### src/rtl/traffic_phase_scheduler.sv
// Main/county intersection controller with pedestrian phase and emergency preempt.
// Lamp and walk outputs are decoded from the state, dwell timer and captured preempt direction.
module traffic_phase_scheduler #(
    parameter int T_MIN_GREEN  = 8,
    parameter int T_MAX_COUNTY = 20,
    parameter int T_YELLOW     = 3,
    parameter int T_ALLRED     = 2,
    parameter int T_WALK       = 6
) (
    input  logic       clk,
    input  logic       reset,
    input  logic       x,
    input  logic       ped_req,
    input  logic       emg_req,
    input  logic       emg_dir,
    output logic [7:0] main_road,
    output logic [7:0] county_road,
    output logic       ped_walk,
    output logic       ped_ack,
    output logic [2:0] phase
);
    // state | meaning
    // MG    | main green, county red
    // MY    | main yellow, county red
    // AR1   | all red after main
    // CG    | county green, main red
    // CY    | county yellow, main red
    // AR2   | all red after county
    // PW    | all red, pedestrian walk
    // EG    | emergency road green, other red
    typedef enum logic [2:0] {
        MG  = 3'd0,
        MY  = 3'd1,
        AR1 = 3'd2,
        CG  = 3'd3,
        CY  = 3'd4,
        AR2 = 3'd5,
        PW  = 3'd6,
        EG  = 3'd7
    } state_t;

    localparam logic [7:0] LAMP_RED    = 8'h01;
    localparam logic [7:0] LAMP_YELLOW = 8'h02;
    localparam logic [7:0] LAMP_GREEN  = 8'h04;

    localparam logic [7:0] MIN_GREEN_TC  = 8'(T_MIN_GREEN - 1);
    localparam logic [7:0] MAX_COUNTY_TC = 8'(T_MAX_COUNTY - 1);
    localparam logic [7:0] YELLOW_TC     = 8'(T_YELLOW - 1);
    localparam logic [7:0] ALLRED_TC     = 8'(T_ALLRED - 1);
    localparam logic [7:0] WALK_TC       = 8'(T_WALK - 1);

    state_t     state;
    state_t     state_nxt;
    logic [7:0] timer;
    logic       x_pend;
    logic       ped_pend;
    logic       emg_q;
    logic       emg_seen;
    logic       emg_dir_eff;

    // On the first preempt cycle emg_q is not yet loaded, so steer from the live direction.
    assign emg_dir_eff = (emg_req && !emg_seen) ? emg_dir : emg_q;

    always_comb begin
        state_nxt = state;
        case (state)
            MG: begin
                if (emg_req)
                    state_nxt = emg_dir_eff ? MY : EG;
                else if (timer >= MIN_GREEN_TC && (x_pend || ped_pend))
                    state_nxt = MY;
            end
            MY: begin
                if (timer == YELLOW_TC)
                    state_nxt = AR1;
            end
            AR1: begin
                if (timer == ALLRED_TC)
                    state_nxt = emg_req ? EG : (x_pend ? CG : PW);
            end
            CG: begin
                if (emg_req)
                    state_nxt = emg_dir_eff ? EG : CY;
                else if (timer == MAX_COUNTY_TC || (timer >= MIN_GREEN_TC && !x))
                    state_nxt = CY;
            end
            CY: begin
                if (timer == YELLOW_TC)
                    state_nxt = AR2;
            end
            AR2: begin
                if (timer == ALLRED_TC)
                    state_nxt = emg_req ? EG : (ped_pend ? PW : MG);
            end
            PW: begin
                if (emg_req)
                    state_nxt = AR2;
                else if (timer == WALK_TC)
                    state_nxt = MG;
            end
            EG: begin
                if (!emg_req)
                    state_nxt = emg_q ? CY : MY;
            end
            default: state_nxt = MG;
        endcase
    end

    always_ff @(posedge clk or negedge reset) begin
        if (!reset) begin
            state    <= MG;
            timer    <= 8'd0;
            x_pend   <= 1'b0;
            ped_pend <= 1'b0;
            emg_q    <= 1'b0;
            emg_seen <= 1'b0;
        end else begin
            state <= state_nxt;

            if (state_nxt != state)
                timer <= 8'd0;
            else if (timer != 8'hFF)
                timer <= timer + 8'd1;

            if (state_nxt == CG && state != CG)
                x_pend <= 1'b0;
            else if (x && state != CG)
                x_pend <= 1'b1;

            if (state_nxt == PW && state != PW)
                ped_pend <= 1'b0;
            else if (ped_req && state != PW)
                ped_pend <= 1'b1;

            emg_seen <= emg_req;
            if (emg_req && !emg_seen)
                emg_q <= emg_dir;
        end
    end

    always_comb begin
        main_road   = LAMP_RED;
        county_road = LAMP_RED;
        case (state)
            MG:      main_road   = LAMP_GREEN;
            MY:      main_road   = LAMP_YELLOW;
            CG:      county_road = LAMP_GREEN;
            CY:      county_road = LAMP_YELLOW;
            EG: begin
                if (emg_q)
                    county_road = LAMP_GREEN;
                else
                    main_road   = LAMP_GREEN;
            end
            default: begin
                main_road   = LAMP_RED;
                county_road = LAMP_RED;
            end
        endcase
    end

    assign ped_walk = (state == PW);
    assign ped_ack  = (state == PW) && (timer == 8'd0);
    assign phase    = state;

endmodule
### config.mk
export PLATFORM = ihp-sg13g2
export DESIGN_NAME = traffic_phase_scheduler
export DESIGN_NICKNAME = d
export VERILOG_FILES = /design/src/rtl/traffic_phase_scheduler.sv
export SDC_FILE = /design/constraint.sdc
export NUM_CORES = 1
export LEC_CHECK = 0
export BUFFER_PORTS_ARGS = -buffer_cell sg13g2_buf_2
export CAP_MARGIN = 40
export CORE_ASPECT_RATIO = 1.4
export CORE_MARGIN = 25
export CORE_UTILIZATION = 35
export CTS_CLUSTER_SIZE = 8
export DETAILED_ROUTE_END_ITERATION = 7
export PLACE_DENSITY = 0.54
export RECOVER_POWER = 100
export SLEW_MARGIN = 25
export SYNTH_ARGS = -nofsm -noshare
export SYNTH_HDL_FRONTEND = slang
export SYNTH_SLANG_ARGS = --single-unit
### constraint.sdc
create_clock -name clk -period 3.7 [get_ports clk]
set_clock_uncertainty 0.15 [all_clocks]
set_input_delay 0.37 -clock clk [delete_from_list [all_inputs] [get_ports clk]]
set_output_delay 0.37 -clock clk [all_outputs]
set_load 0.005 [all_outputs]
==> results_dict.tcl <==
set metrics [dict create \
    dieArea_um2 16500 \
    ir_drop_v 0.00219 \
    crit_arrival_ns 2.24 \
    critPathMaxStageDelay_ns 0.43 \
    switching_share_pct 33.1 \
    dp_cells 181 \
    syn2layout_area_growth_pct 9.20 \
    gr-usage-all-layers_pct 4.15 \
    rows 24 \
    r2r_end "timer[1]" \
    grtUsagemetal2_pct 11.9 \
    path_cells "nor4_1 -> nand3_1 -> a221oi_1 -> nand4_1 -> nand2b_1 -> a221oi_1 -> and3_1" \
    avgSynthCellArea_um2 13.0 \
    hold_end "timer[7]" \
    drt_iter0_drc 79 \
    critPathKind "reg -> reg" \
    worst_setup_path_start_kind "flip-flop" \
    clk_latency_ns 0.18 \
    slew_headroom_pct 80.3 \
    overflow 0 \
    crit_top_cell "a221oi_1" \
    period_minus_slack_ns 2.32 \
    ant_nets 0 \
    metal4_usage_pct 0 \
    rsz0062_at_grt "false" \
    clockBufferDepth 2 \
    postLayoutCoreUtil_pct 39.3 \
    hold_depth 2 \
    seq_power_share_pct 44.9 \
    p_int_uw 416 \
    hpwl_um 3840 \
    grt_start_max_net_pins 9 \
    cts_made_buffers 5 \
    ios 27 \
    tns_ns 0 \
    die_h_um 142 \
    synth_area_um2 2130 \
    hp-class "reg -> reg" \
    die_x_um 116 \
    status "complete, no violations" \
    grt_busiest_layer "Metal2" \
    synthDistinctLibCells 26 \
    fin_nets 194 \
    r2r_slack_ns 1.38 \
    cp_slowest_cell "nor4_1" \
    synth_common_cells "16 x buf_1, 15 x dfrbpq_1, 14 x nor2_1" \
    rr_startpoint "timer[6]" \
    synth_most_common_cell "buf_1" \
    reg2reg_depth 7 \
    drv_fanout 0 \
    routed_via_density 6.44 \
    antenna_found_initial 0 \
    port_buffers 16 \
    crit_fanout 8 \
    n_fill_cell 412 \
    totalWireLength_um 4730 \
    start_util_pct 36.0 \
    core_um2 5920 \
    post-route-period-util_pct 62.8 \
    path_clk_slew_ns 0.04 \
    synth_area_leaders "dfrbpq_1 34%, buf_1 5.5%, a21oi_1 5.1%" \
    switching_power_uw 206 \
    drv_cap 0 \
    firstDrtPassIters 4 \
    setup_viol 0 \
    cellPowerDensity_nw_per_um2 268 \
    seq_area_frac_synth_pct 34.5 \
    cts.hold.buffers_added 0 \
    yosys.area.top_type "dfrbpq_1" \
    grt_pass1_vias 1171 \
    wl_per_cell_um 25.3 \
    maxSlewViolCount 0 \
    required_ns 3.62 \
    hold_viol_final 0 \
    n_tap_cell 0 \
    num_vias 1205 \
    cts_setup_buffers 0 \
    endpoint_kind "flip-flop" \
    p_leak_nw 225 \
    hp-start "timer[7]" \
    root_buffer "buf_4" \
    cts.sinks 15 \
    synth_ff_type "dfrbpq_1" \
    finalNonFillerCells 187 \
    cts_tree "built" \
    post_cts_resized 0 \
    synth_top_area_share_pct 34.5 \
    htreeDepth 2 \
    final_layout_size_suffix_gt1_share_pct 4.81 \
    worstSetupStartpoint "timer[6]" \
    synth_cells 164 \
    clockPowerShare_pct 14.6 \
    ys_warn_count 1 \
    gp_congestion 0.466 \
    grt_util_metal3_pct 5.60 \
    synth.ff_latch_count 15 \
    grt_pass1_wl_um 7500 \
    fmax_mhz 430 \
    drcViolationCount 0 \
    n_antenna_cell 0 \
    combPwrFrac_pct 40.5 \
    tightestPinTransition_ns 0.493 \
]
power groups by stage:
stage	Sequential, mW	Combinational, mW	Clock (mW)
final	0.280	0.253	0.0908
after global routing	0.284	0.287	0.104
after CTS	0.280	0.261	0.0936
after detailed placement	0.282	0.260	0
after global placement	0.283	0.258	0
after floorplan	0.274	0.189	0
metrics by stage:
stage / power, mW / setup slack, ns / cell area [um^2] / hold WS [ns]
floorplan: 0.463 / 2.07 / 2200 / 0.129
global placement: 0.540 / 1.62 / 2280 / 0.173
detailed placement: 0.542 / 1.59 / 2280 / 0.164
CTS: 0.634 / 1.57 / 2360 / 0.165
global route: 0.675 / 1.07 / 2330 / 0.198
finish: 0.623 / 1.38 / 2330 / 0.171
critical path: cells and delay by family, from the launching register on:
family | cells | cell delay (ns)
AND/OR/NAND/NOR | 5 | 1.19
AO/OA/AOI/OAI | 2 | 0.65
flip-flops | 1 | 0.22
routing by layer:
layer   vias up  routed length, um
Metal1      607                  -
Metal2      567               2880
Metal3       31               1710
Metal4        0                142
Metal5        -                  0
cells by family after synthesis:
family                 Yosys count  share of synthesized area (%)
buffers and inverters           28                           8.69
AOI/OAI and AO/OA               27                           12.9
other                            1                          0.341
and+or+nand+nor                 87                           38.4
DFF                             15                           34.5
muxes                            6                           5.11
sequential cells by signal, summed over array words and instances (netlist names):
signal,flops
emg_seen,1
timer,8
ped_pend,1
phase,3
x_pend,1
emg_q,1
area by class of cell:
type | count | area [um^2] | share of cell area (%)
Inverter | 11 | 59.9 | 2.57
Clock buffer | 5 | 72.6 | 3.12
Multi-Input combinational cell | 120 | 1190 | 51.2
Timing Repair Buffer | 25 | 189 | 8.11
Sequential cell | 15 | 735 | 31.6
Clock inverter | 1 | 5.44 | 0.234
Tie cell | 10 | 72.6 | 3.12
layout by cell type (no fill, tap or decap), types with 7 or more instances in the layout:
| cell | synthesis | routed |
|---|---|---|
| inv_1 | 11 | 12 |
| dfrbpq_1 | 15 | 15 |
| tielo | 1 | 10 |
| nor2b_1 | 11 | 11 |
| and2_1 | 8 | 8 |
| nand3_1 | 8 | 8 |
| nand4_1 | 8 | 8 |
| nor2_1 | 14 | 14 |
| buf_1 | 16 | 21 |
| nand2_1 | 10 | 10 |
| a21oi_1 | 12 | 12 |
| o21ai_1 | 7 | 7 |
how the worst max path moves through the flow:
stage / depth (start not counted) / end
after floorplan: 8 / timer[1]
after global placement: 7 / timer[1]
after detailed placement: 7 / timer[1]
after CTS: 7 / timer[5]
after global routing: 7 / timer[5]
final: 7 / timer[1]
No activity file was read; power rests on OpenSTA's default activity.
